**config.mk**
```make
export PLATFORM = ihp-sg13g2
export DESIGN_NAME = clk_div_monitor
export DESIGN_NICKNAME = d
export VERILOG_FILES = /design/src/rtl/clk_div_monitor_pkg.sv /design/src/rtl/sync_chain.sv /design/src/rtl/clk_div_monitor.sv
export SDC_FILE = /design/constraint.sdc
export NUM_CORES = 1
export LEC_CHECK = 0
export ABC_AREA = 1
export BUFFER_PORTS_ARGS = -buffer_cell sg13g2_buf_2
export CAP_MARGIN = 25
export CORE_ASPECT_RATIO = 0.6
export CORE_MARGIN = 24
export CORE_UTILIZATION = 55
export CTS_BUF_LIST = sg13g2_buf_16
export DETAILED_ROUTE_END_ITERATION = 12
export GPL_TIMING_DRIVEN = 0
export PLACE_DENSITY = 0.86
export SKIP_LAST_GASP = 1
export SLEW_MARGIN = 5
export SYNTH_ARGS = -nofsm -noshare
export SYNTH_HDL_FRONTEND = slang
export SYNTH_HIERARCHICAL = 1
export SYNTH_SLANG_ARGS = --single-unit
export TNS_END_PERCENT = 100
```
**constraint.sdc**
```tcl
create_clock -name clk -period 2.5 [get_ports clk]
set_input_delay 0.75 -clock clk [delete_from_list [all_inputs] [get_ports clk]]
set_output_delay 0.75 -clock clk [all_outputs]
set_load 0.05 [all_outputs]
```
**src/rtl/clk_div_monitor_pkg.sv**
```systemverilog
// Shared types and limits for the divided-clock monitor.
package clk_div_monitor_pkg;

  typedef enum logic [1:0] {
    IDLE      = 2'd0,
    MEAS_HIGH = 2'd1,
    MEAS_LOW  = 2'd2
  } mon_state_t;

  localparam int unsigned MIN_LOCK_COUNT  = 2;
  localparam int unsigned MIN_SYNC_STAGES = 2;

endpackage

```
**src/rtl/sync_chain.sv**
```systemverilog
// Multi-flop synchronizer for a single asynchronous bit.
module sync_chain #(
  parameter int unsigned STAGES = 2
) (
  input  logic clk,
  input  logic reset,
  input  logic d,
  output logic q
);

  logic [STAGES-1:0] ff;

  always_ff @(posedge clk) begin
    if (reset) begin
      ff <= '0;
    end else begin
      ff <= {ff[STAGES-2:0], d};
    end
  end

  assign q = ff[STAGES-1];

endmodule

```
**src/rtl/clk_div_monitor.sv**
```systemverilog
// Measures high/low/period of a slow waveform in clk cycles and tracks lock.
module clk_div_monitor
  import clk_div_monitor_pkg::*;
#(
  parameter int unsigned CNT_W       = 16,
  parameter int unsigned LOCK_COUNT  = 4,
  parameter int unsigned SYNC_STAGES = 2
) (
  input  logic             clk,
  input  logic             reset,
  input  logic             sig_in,
  output logic [CNT_W-1:0] high_len,
  output logic [CNT_W-1:0] low_len,
  output logic [CNT_W:0]   period,
  output logic             meas_valid,
  output logic             locked,
  output logic             mismatch,
  output logic             timeout
);

  localparam int unsigned LOCK_N = (LOCK_COUNT < MIN_LOCK_COUNT) ? MIN_LOCK_COUNT : LOCK_COUNT;
  localparam int unsigned SYNC_N = (SYNC_STAGES < MIN_SYNC_STAGES) ? MIN_SYNC_STAGES : SYNC_STAGES;
  localparam int unsigned MW     = $clog2(LOCK_N + 1);
  localparam int unsigned PW     = CNT_W + 1;
  localparam logic [CNT_W-1:0] CNT_MAX    = {CNT_W{1'b1}};
  localparam logic [MW-1:0]    MATCH_FULL = MW'(LOCK_N);

  logic s, s_d, rise, fall;

  mon_state_t       state, state_nxt;
  logic [CNT_W-1:0] hcnt, hcnt_nxt, lcnt, lcnt_nxt, h_cap, h_cap_nxt;
  logic [MW-1:0]    match_cnt, match_nxt;
  logic             have_prev, have_prev_nxt;
  logic [CNT_W-1:0] high_len_nxt, low_len_nxt;
  logic [CNT_W:0]   period_nxt;
  logic             meas_valid_nxt, locked_nxt, mismatch_nxt, timeout_nxt;

  sync_chain #(.STAGES(SYNC_N)) u_sync (
    .clk   (clk),
    .reset (reset),
    .d     (sig_in),
    .q     (s)
  );

  assign rise = s & ~s_d;
  assign fall = ~s & s_d;

  always_ff @(posedge clk) begin
    if (reset) begin
      s_d        <= 1'b0;
      state      <= IDLE;
      hcnt       <= '0;
      lcnt       <= '0;
      h_cap      <= '0;
      match_cnt  <= '0;
      have_prev  <= 1'b0;
      high_len   <= '0;
      low_len    <= '0;
      period     <= '0;
      meas_valid <= 1'b0;
      locked     <= 1'b0;
      mismatch   <= 1'b0;
      timeout    <= 1'b0;
    end else begin
      s_d        <= s;
      state      <= state_nxt;
      hcnt       <= hcnt_nxt;
      lcnt       <= lcnt_nxt;
      h_cap      <= h_cap_nxt;
      match_cnt  <= match_nxt;
      have_prev  <= have_prev_nxt;
      high_len   <= high_len_nxt;
      low_len    <= low_len_nxt;
      period     <= period_nxt;
      meas_valid <= meas_valid_nxt;
      locked     <= locked_nxt;
      mismatch   <= mismatch_nxt;
      timeout    <= timeout_nxt;
    end
  end

  always_comb begin
    state_nxt      = state;
    hcnt_nxt       = hcnt;
    lcnt_nxt       = lcnt;
    h_cap_nxt      = h_cap;
    match_nxt      = match_cnt;
    have_prev_nxt  = have_prev;
    high_len_nxt   = high_len;
    low_len_nxt    = low_len;
    period_nxt     = period;
    meas_valid_nxt = 1'b0;
    locked_nxt     = locked;
    mismatch_nxt   = 1'b0;
    timeout_nxt    = 1'b0;

    case (state)
      IDLE: begin
        if (rise) begin
          hcnt_nxt  = CNT_W'(1);
          state_nxt = MEAS_HIGH;
        end
      end
      MEAS_HIGH: begin
        if (fall) begin
          h_cap_nxt = hcnt;
          lcnt_nxt  = CNT_W'(1);
          state_nxt = MEAS_LOW;
        end else if (hcnt == CNT_MAX) begin
          timeout_nxt   = 1'b1;
          locked_nxt    = 1'b0;
          match_nxt     = '0;
          have_prev_nxt = 1'b0;
          state_nxt     = IDLE;
        end else begin
          hcnt_nxt = hcnt + CNT_W'(1);
        end
      end
      MEAS_LOW: begin
        if (rise) begin
          // Period complete: publish it and compare against the previous one.
          high_len_nxt   = h_cap;
          low_len_nxt    = lcnt;
          period_nxt     = PW'(h_cap) + PW'(lcnt);
          meas_valid_nxt = 1'b1;
          hcnt_nxt       = CNT_W'(1);
          state_nxt      = MEAS_HIGH;
          have_prev_nxt  = 1'b1;
          if (have_prev && (h_cap == high_len) && (lcnt == low_len)) begin
            if (match_cnt != MATCH_FULL) begin
              match_nxt = match_cnt + MW'(1);
            end
          end else begin
            match_nxt    = MW'(1);
            mismatch_nxt = have_prev;
          end
          locked_nxt = (match_nxt == MATCH_FULL);
        end else if (lcnt == CNT_MAX) begin
          timeout_nxt   = 1'b1;
          locked_nxt    = 1'b0;
          match_nxt     = '0;
          have_prev_nxt = 1'b0;
          state_nxt     = IDLE;
        end else begin
          lcnt_nxt = lcnt + CNT_W'(1);
        end
      end
      default: state_nxt = IDLE;
    endcase
  end

endmodule

```
### After elaboration in Yosys (flattened, before gate mapping)

Cells that the tools add are included.

* add/subtract/negate cells: 4
* equality and inequality tests: 18
* mux-type cells: 36
* bitwise gates (word level): 6
* reduce and logical (&&, ||, !) cells: 14

Operators by type and width (number)
* 16-bit 2-to-1 mux: 6
* 16-bit case mux with 2 select lines: 2
* 16-bit by 1-bit adder with 16-bit output, second input constant: 2
* 16-bit == test: 2
* 16-bit == test, second input constant: 2
* 3-bit 2-to-1 mux: 8
* 16-bit by 16-bit adder with 17-bit output: 1
* 2-bit != test, second input constant: 7
* 4-bit AND reduction: 3
* 1-bit 2-to-1 mux: 10
* 2-bit 2-to-1 mux: 5
* 3-bit != test, second input constant: 3
* 1-bit case mux with 2 select lines: 3
* 2-bit case mux with 3 select lines: 1
* 3-bit case mux with 2 select lines: 1
* 1-bit inverter: 4
* 2-bit AND reduction: 2
* 2-bit nonzero test: 2
* 2-bit OR reduction: 2
* 4-bit OR reduction: 1
* 3-bit by 1-bit adder with 3-bit output, second input constant: 1
* 3-bit == test, second input constant: 1
* 3-bit AND reduction: 1
* 1-bit bitwise AND: 2
* 5 further kinds: 6

* register bits: 110
* input port bits: 3
* output and inout port bits: 53
* logic and storage cells: 93

### Depth between registers and ports, before layout

Gate-level depths: netlist of run 1.

* depth in word-level cells: 9
* depth in mapped cells: 25

### Modules after synthesis

Netlist of run 1, hierarchy kept.

By module, submodules not included
* clk_div_monitor: times used 1, cells an instance 748, area an instance 10681.1 µm²
* sync_chain: times used 1, cells an instance 7, area an instance 141.5 µm²

### Worst setup path before layout of run 1

No wires, ideal clock.

* kind: register to register
* from: register hcnt[0]
* to: register hcnt[12]
* arrival: 1.736 ns
* setup slack: 0.637 ns
* stages on the path, launching flop included: 26
* buffers on the path: 1
* clock period less this slack: 1.863 ns
* cells stage by stage: dfrbpq_1 -> nand2_2 -> nor2_2 -> inv_2 -> nor2_2 -> inv_2 -> nor2_2 -> inv_2 -> nor2_2 -> inv_2 -> nor2_2 -> inv_2 -> nor2_2 -> nand2_2 -> nor2_2 -> nand2_2 -> nor2b_2 -> nand2_2 -> nor2b_2 -> nand2_2 -> nor2b_2 -> nand2b_1 -> nand2_2 -> buf_8 -> a21oi_1 -> nor3_2

* longest elaborated chain between the ends: 4

RTL lines
* from (decl): RTL line clk_div_monitor.sv:31 `logic [CNT_W-1:0] hcnt, hcnt_nxt, lcnt, lcnt_nxt, h_cap, h_cap_nxt;`
* from (signal assigned): RTL line clk_div_monitor.sv:67 `hcnt <= hcnt_nxt;`
* 16-bit by 1-bit adder with 16-bit output: RTL line clk_div_monitor.sv:116 `hcnt_nxt = hcnt + CNT_W'(1);`
* 16-bit 2-to-1 mux: RTL line clk_div_monitor.sv:109 `end else if (hcnt == CNT_MAX) begin`
* 16-bit 2-to-1 mux: RTL line clk_div_monitor.sv:105 `if (fall) begin`
* 16-bit case mux with 2 select lines: RTL line clk_div_monitor.sv:97 `case (state)`

Parallel ways exist; a longest one is shown, timed or not. The select of a mux whose other input is x is not followed.
A chain may end at the register's enable or synchronous reset.

### Worst setup path in the final report of run 1

* from: register lcnt[1]
* to: register lcnt[9]

* longest elaborated chain between the ends: 4

RTL lines
* from (decl): RTL line clk_div_monitor.sv:31
* from (signal assigned): RTL line clk_div_monitor.sv:68 `lcnt <= lcnt_nxt;`
* 16-bit by 1-bit adder with 16-bit output: RTL line clk_div_monitor.sv:145 `lcnt_nxt = lcnt + CNT_W'(1);`
* 16-bit 2-to-1 mux: RTL line clk_div_monitor.sv:138 `end else if (lcnt == CNT_MAX) begin`
* 16-bit 2-to-1 mux: RTL line clk_div_monitor.sv:120 `if (rise) begin`
* 16-bit case mux with 2 select lines: RTL line clk_div_monitor.sv:97

Parallel ways exist; a longest one is shown, timed or not. The select of a mux whose other input is x is not followed.

==> metrics, run 1 <==
status complete, but fails checks; failing checks fanout limit; r2r setup slk 0.19 ns; Yosys reg bits 110; cell taking the most area after synthesis dfrbpq_1; post-detailed-route wirelength per cell 26.7 µm; fin util 69.1%; area occupied by multi-input gates 4490 µm²; Starting Density 56.5%; Routed Antenna Nets 0; maximum VDD drop 0.00415 V; slew margin rel. 73.4%; Leak 0.439 µW; Hold Crit Class flip-flop to flip-flop; Pwr Total 4040 µW; CTS sink count 110; period utilization 92.6%; Worst EP required 2.59 ns; placed cell areas 12,300 µm²; CTS root buffer buf_16; most frequent cell after synthesis a21oi_1; Max Root-Sink Buffers 2; Pwr per Cell Area 305 nW/µm²; Die ar. 35,900 µm²; fin. max-slew vios 0; final setup violation count 0; vias in the first global route 5,627; Tap Cells 0; H-tree depth 4; HPWL after DPL 21.4 mm; register area share after synthesis 49.8%; Min-Delay Endpoint u_sync/ff[1]$_SDFF_PP0_; Post-synth top flop dfrbpq_1; DRC violations left 0; CTS buffer count 17; flip-flop and latch area 5390 µm²; initial antenna violation count 0; post-synth top area share 49.8%; Top Ports 56; R2R Path End lcnt[9]$_SDFFE_PP0P_; cell area after synthesis 10,800 µm²; final hold violations 0; via count 5,693; Worst Setup End Kind flip-flop; top post-synthesis cells by area dfrbpq_1 (50%), a21oi_1 (10%), o21ai_1 (6.9%), nand2_1 (6.8%), inv_1 (5.0%); drt total wl 26.2 mm; Max Cap Viol 0; Die H 157 µm; number of DRC violations after detailed-routing iteration 0 482; min Tclk post-route 2.31 ns; RSZ-0062 raised after global routing true; CTS tree built; Layout fillers 949; crit path max fanout 8; Least-Margin Pin Slew 0.666 ns; Ys Warns 4; Crit path arrival time 2.40 ns; Post-synth top cells a21oi_1 (121), dfrbpq_1 (110), nand2_1 (102), inv_1 (99), o21ai_1 (82); TNS Setup 0 ns; Avg Cell Area, Syn 14.3 µm²; Synth Instances 755; Area growth syn-to-layout 22.3%; Clock transition at path regs 0.03 ns; worst reg2reg path depth 20; DIE WIDTH 229 µm; GRT Overall Usage 9.90%; number of diodes 0; Remaining Overflow, GRT 0; Core Box Area 19,200 µm²; Max Fclk 0.432 GHz; first-pass GRT wire length 39.6 mm; worst hold stages 2; Worst R2R Start lcnt[1]$_SDFFE_PP0P_; Clock Latency Late Sink 0.22 ns; Final Instance Area 13,200 µm²; count of different cell masters after synthesis 32; crit path kind flip-flop to flip-flop; vias per cell 5.80; fin nets 985; Startpoint Class flip-flop; TritonRoute pass-1 iters 4; number of port buffers 55; hold_sp u_sync/ff[0]$_SDFF_PP0_; row count 28; Final Wtd Congestion 0.480; largest net degree at the start of global routing 17; max-fanout violation count 1; fraction of layout cells with a size suffix above 1 13.1%; Setup Skew 0.00572 ns
cells by family (layout without fill, tap and decap cells):
kind of cell,count (synthesis),in the layout,share of synthesized area (%)
flops,110,110,49.8
buf+inv,140,259,8.65
compound gates,214,214,18.2
simple gates,275,275,21.3
xor+xnor,14,14,1.88
other cells,2,110,0.134
metrics by stage:
step / std cells / hold slack [ns] / setup WS, ns
floorplan: 863 / 0.240 / 0.637
global placement: 918 / 0.248 / 0.405
detailed placement: 948 / 0.251 / 0.129
CTS: 967 / 0.259 / 0.118
global route: 982 / 0.271 / -0.0202
finish: 982 / 0.255 / 0.185
sequential cells by signal (all words and copies together) (netlist names), 2 cells and up:
| register | cells |
|---|---|
| h_cap | 16 |
| hcnt | 16 |
| high_len | 16 |
| lcnt | 16 |
| low_len | 16 |
| match_cnt | 3 |
| period | 17 |
| state | 2 |
| u_sync/ff | 2 |
per-layer routing:
metal   vias to the layer above  routed length, µm  global-route usage, %
Metal5                        -                245                  0.175
Metal4                       14               1100                 0.0498
Metal3                      249              13300                   18.4
Metal2                     2539              11600                   21.2
Metal1                     2891                  -                      -
area by class of cell:
| type | instances | share of cell area, % |
|---|---|---|
| sequential | 110 | 40.7 |
| multi-input combinational | 503 | 33.9 |
| timing repair buffer | 100 | 6.35 |
| tie | 110 | 6.03 |
| clock buffer | 17 | 5.83 |
| inverter | 109 | 4.67 |
| buffer | 31 | 2.40 |
| clock inverter | 2 | 0.0822 |
cell usage in the layout, fill, tap and decap left out, types with 2 or more instances in the layout:
cell      synthesis  final
a21oi_1         121    121
tiehi             2    110
dfrbpq_1        110    108
inv_1            99    101
nand2_1         102    101
o21ai_1          82     82
nor2_1           63     63
buf_1            23     63
buf_2             2     61
nand3_1          23     23
nand2b_1         17     17
buf_16            0     17
nor2_2           12     12
xnor2_1          12     12
nor3_1           12     12
nand2_2          10     11
nor2b_1          10     10
inv_2             8      8
nand4_1           8      8
nor4_1            8      8
a22oi_1           8      8
buf_8             5      5
nor3_2            4      4
nor2b_2           3      3
inv_4             2      2
buf_4             1      2
xor2_1            2      2
dfrbpq_2          0      2
repair_timing:
action                                  in CTS  in global routing
hold endpoints to repair                     0                  0
endpoints found under the setup margin       0                 23
gates resized for setup                      0                  8
hold buffers                                 0                  0
setup buffers                                0                 15
worst max-delay path, cell delays in order (launching register included):
cell and delay, ns:
dfrbpq_1 0.22, nand2_1 0.09, inv_1 0.07, nand2_2 0.08
nor2_2 0.07, nand2_2 0.07, nor2_2 0.08, nand2_2 0.08
nor2_2 0.08, nand2_2 0.07, nor2_1 0.12, nand2_2 0.10
nor2_1 0.10, nand4_1 0.14, o21ai_1 0.14, a21oi_2 0.14
inv_2 0.12, buf_2 0.13, buf_2 0.16, a21oi_1 0.06
nor2_1 0.07
how the worst max path moves through the flow:
stage,from,end,slack (ns),cells past startpoint
after global placement,hcnt[1]$_SDFFE_PP0P_,hcnt[13]$_SDFFE_PP0P_,0.41,25
final,lcnt[1]$_SDFFE_PP0P_,lcnt[9]$_SDFFE_PP0P_,0.19,20
after detailed placement,hcnt[0]$_SDFFE_PP0P_,hcnt[5]$_SDFFE_PP0P_,0.13,26
after CTS,lcnt[1]$_SDFFE_PP0P_,lcnt[9]$_SDFFE_PP0P_,0.12,20
after floorplan,hcnt[0]$_SDFFE_PP0P_,hcnt[12]$_SDFFE_PP0P_,0.64,25
after global routing,hcnt[2]$_SDFFE_PP0P_,hcnt[6]$_SDFFE_PP0P_,-0.02,27
power by group:
part           internal [µW]  switching (µW)  total, µW
sequential              2410            11.4       2420
combinational           37.6            96.7        134
clock                    984             497       1480
total                   3430             605       4040
Note: power is estimated with default switching activity, not from simulation.
==> inputs of run 2 (changes only) <==
--- a/config.mk
+++ b/config.mk
@@ -8,7 +8,7 @@
 export ABC_AREA = 1
 export BUFFER_PORTS_ARGS = -buffer_cell sg13g2_buf_2
 export CAP_MARGIN = 25
-export CORE_ASPECT_RATIO = 0.6
+export CORE_ASPECT_RATIO = 1.4
 export CORE_MARGIN = 24
 export CORE_UTILIZATION = 55
 export CTS_BUF_LIST = sg13g2_buf_16
==> metrics, run 2 (synthesis results as in run 1) <==
Startpoint Class flip-flop; period utilization 92.5% (about the same); CP startpoint hcnt[1]$_SDFFE_PP0P_; R2R Path End hcnt[8]$_SDFFE_PP0P_; Final Wtd Congestion 0.525 (+9.2%); Most flops, register period; number of port buffers 55 (unchanged); pre-CTS setup slack 0.179 ns (+0.0500 ns); final hold violations 0 (unchanged); RSZ-0062 raised after global routing false; via count 5,686 (-0.12%); Layout fillers 943 (-0.63%); CTS tree built; TNS Setup 0 ns (unchanged); Final Instance Area 13,100 µm² (-0.85%); Starting Density 56.4% (-0.12 points); Area growth syn-to-layout 21.3%; worst reg2reg path depth 26 (+30%); failing checks fanout limit; Max Root-Sink Buffers 2 (unchanged); Worst EP required 2.59 ns (about the same); Die H 214 µm (+37%); post-detailed-route wirelength per cell 24.4 µm (-8.6%); Worst R2R Start hcnt[1]$_SDFFE_PP0P_; crit path max fanout 8 (unchanged); routing usage on Metal2 24.7% (+3.4 points); number of diodes 0 (unchanged); TritonRoute pass-1 iters 5 (+1); r2r setup slk 0.19 ns (about the same); DRC violations left 0 (unchanged); max-fanout violation count 1 (unchanged); HPWL after DPL 18.8 mm (-12%); Top Ports 56 (unchanged); Max Fclk 0.432 GHz (about the same); commonest non-fill, non-tap cells in the layout a21oi_1 (121), dfrbpq_1 (110), tiehi (110); Core Box Area 19,200 µm² (+0.21%); Clock Latency Late Sink 0.22 ns (about the same); final setup violation count 0 (unchanged); CTS Hold Bufs 0 (unchanged); row count 43 (+54%); maximum VDD drop 0.00525 V (+27%); fin nets 972 (-1.3%); slew margin rel. 72.2% (-1.3 points); CTS sink count 110 (unchanged); Setup Skew 0.00425 ns (-0.00147 ns); Top delay family on crit path simple AND/OR/NAND/NOR gates; Leak 0.450 µW (+2.6%); Crit path arrival time 2.40 ns (about the same); status complete, but fails checks; Pwr per Cell Area 306 nW/µm² (+0.43%); Pwr Total 4020 µW (-0.42%); Most Frequent Cell on Critical Path nor2_2; Slowest-stage cell, CP dfrbpq_1; min setup slack post-route 0.187 ns (+0.00180 ns); Metal3 Usage GRT 12.1% (-6.3 points); critical path depth in cells 26 (+30%); Die ar. 35,600 µm² (-0.70%); largest net degree at the start of global routing 17 (unchanged); min Tclk post-route 2.31 ns (-0.00180 ns); Tap Cells 0 (unchanged); worst path bufs/invs 7 (+3); Metal4 Use GR 0.878% (+0.83 points); Hold Crit Class flip-flop to flip-flop; crit path kind flip-flop to flip-flop; Remaining Overflow, GRT 0 (unchanged); DIE WIDTH 167 µm (-27%); initial antenna violation count 0 (unchanged); Routed Antenna Nets 0 (unchanged); most crowded layer after global routing Metal2; max reg flops 17 (unchanged); Clock transition at path regs 0.03 ns (about the same); worst hold stages 2 (unchanged); CTS buffer count 17 (unchanged); fin. max-slew vios 0 (unchanged); vias in the first global route 5,299 (-5.8%); H-tree depth 4 (unchanged); commonest non-fill, non-tap cell in the layout a21oi_1; CP peak stage delay 0.21 ns (about the same); first-pass GRT wire length 35.8 mm (-9.4%); drt total wl 23.6 mm (-9.9%); Worst Setup End Kind flip-flop; fraction of layout cells with a size suffix above 1 12.7% (-0.44 points); crit path to hcnt[8]$_SDFFE_PP0P_; number of DRC violations after detailed-routing iteration 0 486 (+0.83%); GRT Overall Usage 8.98% (-0.92 points); Least-Margin Pin Slew 0.698 ns (+0.0319 ns); Max Cap Viol 0 (unchanged); placed cell areas 12,300 µm² (unchanged); CTS root buffer buf_16; vias per cell 5.87 (+1.2%)
run 2: cell types whose count changed in the layout (fill, tap and decap cells not counted), sizes merged:
cell | previous run | this run
buf | 148 | 135
run 2: routing by layer:
metal	up-vias	wire [µm]
Metal1	2886	-
Metal2	2508	12100
Metal3	292	9040
Metal4	0	2480
Metal5	-	0
run 2: layout make-up:
type,count,area (µm²),share of cell area [%]
multi-input cells,503,4480,34.2
clock buffers,17,771,5.88
clock inverters,2,10.9,0.0830
plain buffers,31,318,2.42
inverters,109,619,4.71
flip-flops and latches,110,5390,41.1
repair buffers,87,735,5.60
tie cells,110,798,6.08
run 2: report_power, final:
group          internal (µW)  total [µW]  switching, µW
clock                    983        1480            493
combinational           35.4         123           87.3
sequential              2410        2420           10.6
run 2: through the flow:
step,utilization (%),std cells,hold WS [ns]
after floorplan,-,863,0.240
after global placement,63.1,918,0.241
after detailed placement,64.2,948,0.246
after CTS,68.3,967,0.253
after global routing,68.4,969,0.262
final,68.4,969,0.251
run 2: worst min-delay path by stage:
stage                                          to                     from
after floorplan           u_sync/ff[1]$_SDFF_PP0_  u_sync/ff[0]$_SDFF_PP0_
after global placement    u_sync/ff[1]$_SDFF_PP0_  u_sync/ff[0]$_SDFF_PP0_
after detailed placement  u_sync/ff[1]$_SDFF_PP0_  u_sync/ff[0]$_SDFF_PP0_
after CTS                 u_sync/ff[1]$_SDFF_PP0_  u_sync/ff[0]$_SDFF_PP0_
after global routing      u_sync/ff[1]$_SDFF_PP0_  u_sync/ff[0]$_SDFF_PP0_
final                     u_sync/ff[1]$_SDFF_PP0_  u_sync/ff[0]$_SDFF_PP0_
run 2: worst reg2reg max path: cells and delay by family (launching register included):
family	cells	stage delay, ns
flops	1	0.21
simple gates	17	1.32
compound gates	2	0.17
buf+inv	7	0.49
run 2: timing repair:
item / in CTS / in global routing
endpoints found under the setup margin: 0 / 17
setup buffers: 0 / 2
resized for setup: 0 / 2
==> inputs of run 3 (changes only) <==
--- a/config.mk
+++ b/config.mk
@@ -19,6 +19,5 @@
 export SLEW_MARGIN = 5
 export SYNTH_ARGS = -nofsm -noshare
 export SYNTH_HDL_FRONTEND = slang
-export SYNTH_HIERARCHICAL = 1
 export SYNTH_SLANG_ARGS = --single-unit
 export TNS_END_PERCENT = 100
==> metrics, run 3 <==
post-synth top area share 50.8% (+1.0 points); vias per cell 5.90 (+0.49%); final hold violations 0 (unchanged); Final Wtd Congestion 0.474 (-9.7%); fraction of layout cells with a size suffix above 1 13.0% (+0.34 points); crit path kind flip-flop to flip-flop; Worst EP required 2.60 ns (about the same); Reg power frac 60.3% (about the same); number of port buffers 55 (unchanged); GRT Overall Usage 9.13% (+0.14 points); H-tree depth 4 (unchanged); Avg Cell Area, Syn 14.5 µm² (+1.5%); switch share 14.5% (-0.21 points); top post-synthesis cells by area dfrbpq_1 (51%), a21oi_1 (8.7%), nand2_1 (6.4%), o21ai_1 (6.2%), inv_1 (4.8%); worst hold stages 1 (-1); HPWL after DPL 18.9 mm (+0.73%); Comb power frac 2.8% (-0.3 points); drt total wl 23.9 mm (+1.1%); Most Frequent Cell on Critical Path nand2_2; Clock transition at path regs 0.03 ns (about the same); Least-Margin Pin Slew 0.327 ns (-0.370 ns); CTS Hold Bufs 0 (unchanged); Final Non-Filler Cells 959 (-1.0%); Switch Pwr 579 µW (-2.0%); most crowded layer after global routing Metal2; Tap Cells 0 (unchanged); commonest non-fill, non-tap cells in the layout tiehi (110), dfrbpq_1 (104), a21oi_1 (102); Core Box Area 18,600 µm² (-3.1%); Ys Warns 1 (-3); Min-Delay Endpoint u_sync.ff[1]$_SDFF_PP0_; count of different cell masters after synthesis 33 (+3.1%); Top delay family on crit path simple AND/OR/NAND/NOR gates; Post-synth top cells dfrbpq_1 (110), a21oi_1 (102), nand2_1 (94), inv_1 (93), o21ai_1 (73); Max Cap Viol 0 (unchanged); R2R Path End hcnt[4]$_SDFFE_PP0P_; Final Instance Area 13,100 µm² (-0.32%); Startpoint Class flip-flop; register area share after synthesis 50.8% (+1.0 points); Clk pwr share 36.9% (+0.2 points); routing usage on Metal2 24.5% (-0.13 points); most frequent cell after synthesis dfrbpq_1; Max Root-Sink Buffers 2 (unchanged); max reg flops 17 (unchanged); CTS tree built; Remaining Overflow, GRT 0 (unchanged); worst path bufs/invs 8 (+1); worst reg2reg path depth 27 (+3.8%); r2r setup slk 0.19 ns (about the same); fin. max-slew vios 0 (unchanged); Worst R2R Start hcnt[0]$_SDFFE_PP0P_; status complete, but fails checks; TritonRoute pass-1 iters 5 (unchanged); Top Ports 56 (unchanged); Setup Skew 0.00851 ns (+0.00426 ns); Die ar. 35,100 µm² (-1.5%); CTS root buffer buf_16; final setup violation count 0 (unchanged); Metal3 Usage GRT 12.1% (+0.042 points); row count 42 (-2.3%); Clock Latency Late Sink 0.22 ns (about the same); cell taking the most area after synthesis dfrbpq_1; Yosys reg bits 110 (unchanged); cell area after synthesis 10,600 µm² (-2.0%); Crit path arrival time 2.40 ns (about the same); min Tclk post-route 2.31 ns (-0.00670 ns); minimum hold slack 0.257 ns (+0.00601 ns); DIE WIDTH 165 µm (-0.72%); Metal4 Use GR 1.19% (+0.31 points); slew margin rel. 86.9% (+15 points); Slowest-stage cell, CP dfrbpq_2; Hold Crit Class flip-flop to flip-flop; Area growth syn-to-layout 23.4%; CP peak stage delay 0.20 ns (about the same); Routed Antenna Nets 0 (unchanged); max-fanout violation count 1 (unchanged); period utilization 92.3% (-0.27 points); Starting Density 57.0% (+0.64 points); Layout fillers 885 (-6.2%); vias in the first global route 5,283 (-0.30%); Worst Setup End Kind flip-flop; Die H 212 µm (-0.79%); DRC violations left 0 (unchanged); first-pass GRT wire length 35.9 mm (about the same); Pwr per Cell Area 305 nW/µm² (-0.26%); Post-synth top flop dfrbpq_1; via count 5,655 (-0.55%); placed cells 922 (-2.7%); largest net degree at the start of global routing 17 (unchanged); Pwr Total 4000 µW (-0.57%); number of diodes 0 (unchanged); maximum VDD drop 0.00526 V (+0.12%); crit path max fanout 8 (unchanged); hold_sp u_sync.ff[0]$_SDFF_PP0_; post-detailed-route wirelength per cell 24.9 µm (+2.2%); internal power 3420 µW (-0.32%); CTS sink count 110 (unchanged); commonest non-fill, non-tap cell in the layout tiehi; Synth Instances 729 (-3.4%); failing checks fanout limit; Leak 0.418 µW (-7.1%); initial antenna violation count 0 (unchanged); fin nets 962 (-1.0%); placed cell areas 12,100 µm² (-1.8%); Most flops, register period; CTS buffer count 17 (unchanged); Max Fclk 0.434 GHz (+0.29%); number of DRC violations after detailed-routing iteration 0 386 (-21%)
[run 3: power by group through the flow]
stage	combinational, µW	clock (µW)	sequential (µW)
after floorplan	70.7	0	2430
after global routing	126	1530	2410
after global placement	93.5	0	2430
after CTS	104	1480	2410
final	113	1470	2410
after detailed placement	103	0	2430
[run 3: worst max-delay path by stage]
stage	start	endpoint	slack [ns]	cells past startpoint
2_1_floorplan	hcnt[0]$_SDFFE_PP0P_	hcnt[14]$_SDFFE_PP0P_	0.59	25
3_3_place_gp	lcnt[0]$_SDFFE_PP0P_	match_cnt[0]$_SDFFE_PP0P_	0.19	21
3_5_place_dp	hcnt[0]$_SDFFE_PP0P_	hcnt[13]$_SDFFE_PP0P_	-0.11	28
4_1_cts	hcnt[0]$_SDFFE_PP0P_	hcnt[13]$_SDFFE_PP0P_	0.01	28
5_1_grt	hcnt[0]$_SDFFE_PP0P_	hcnt[14]$_SDFFE_PP0P_	-0.03	28
6_report	hcnt[0]$_SDFFE_PP0P_	hcnt[4]$_SDFFE_PP0P_	0.19	27
[run 3: timing repair]
action	CTS	global route
setup buffers	0	18
gates resized for setup	3	16
endpoints found under the hold margin	0	0
pin swaps	0	5
gates cloned	0	0
endpoints found under the setup margin	19	36
[run 3: cell type report]
cell class | instances | area, µm² | area share, %
Buffer | 34 | 308 | 2.36
Clock buffer | 17 | 771 | 5.89
Clock inverter | 2 | 10.9 | 0.0832
Inverter | 100 | 568 | 4.34
Multi-Input combinational cell | 484 | 4350 | 33.3
Sequential cell | 110 | 5400 | 41.3
Tie cell | 110 | 798 | 6.10
Timing Repair Buffer | 102 | 871 | 6.66
[run 3: worst register-to-register path, stage delays in order (launching register included)]
cell and delay, ns:
dfrbpq_2 0.20, nand2_2 0.07, nor2_2 0.06, inv_2 0.04
nor2_2 0.05, inv_2 0.04, nor2_2 0.05, inv_2 0.05
nor2_2 0.08, nand2_2 0.07, nor2_2 0.11, nand2_2 0.08
nor2_2 0.10, nand2_2 0.07, inv_2 0.04, nand2_2 0.06
inv_2 0.04, nand2_2 0.06, nor2b_2 0.08, nand2_2 0.07
nor2b_2 0.06, nand2b_1 0.09, nand2_2 0.14, buf_1 0.14
buf_8 0.09, buf_2 0.12, o21ai_1 0.11, nor2_1 0.05
[run 3: layer usage]
layer	up-vias	wire length, µm
Metal1	2827	-
Metal2	2492	12800
Metal3	336	8770
Metal4	0	2370
Metal5	-	0
[run 3: per-stage QoR]
step | util, % | setup TNS, ns | setup slack [ns]
floorplan | - | 0 | 0.587
global placement | 64.0 | 0 | 0.189
detailed placement | 65.1 | -0.687 | -0.110
CTS | 69.3 | 0 | 0.0122
global route | 70.4 | -0.153 | -0.0345
finish | 70.4 | 0 | 0.194
[run 3: kinds of logic after synthesis]
family                    Yosys count  share of synthesized area (%)
and+or+nand+nor                   278                           22.0
buffers and inverters             134                           8.21
DFF                               110                           50.8
AOI/OAI and AO/OA                 189                           16.5
xor gates and xnor gates           17                           2.33
other                               1                         0.0684
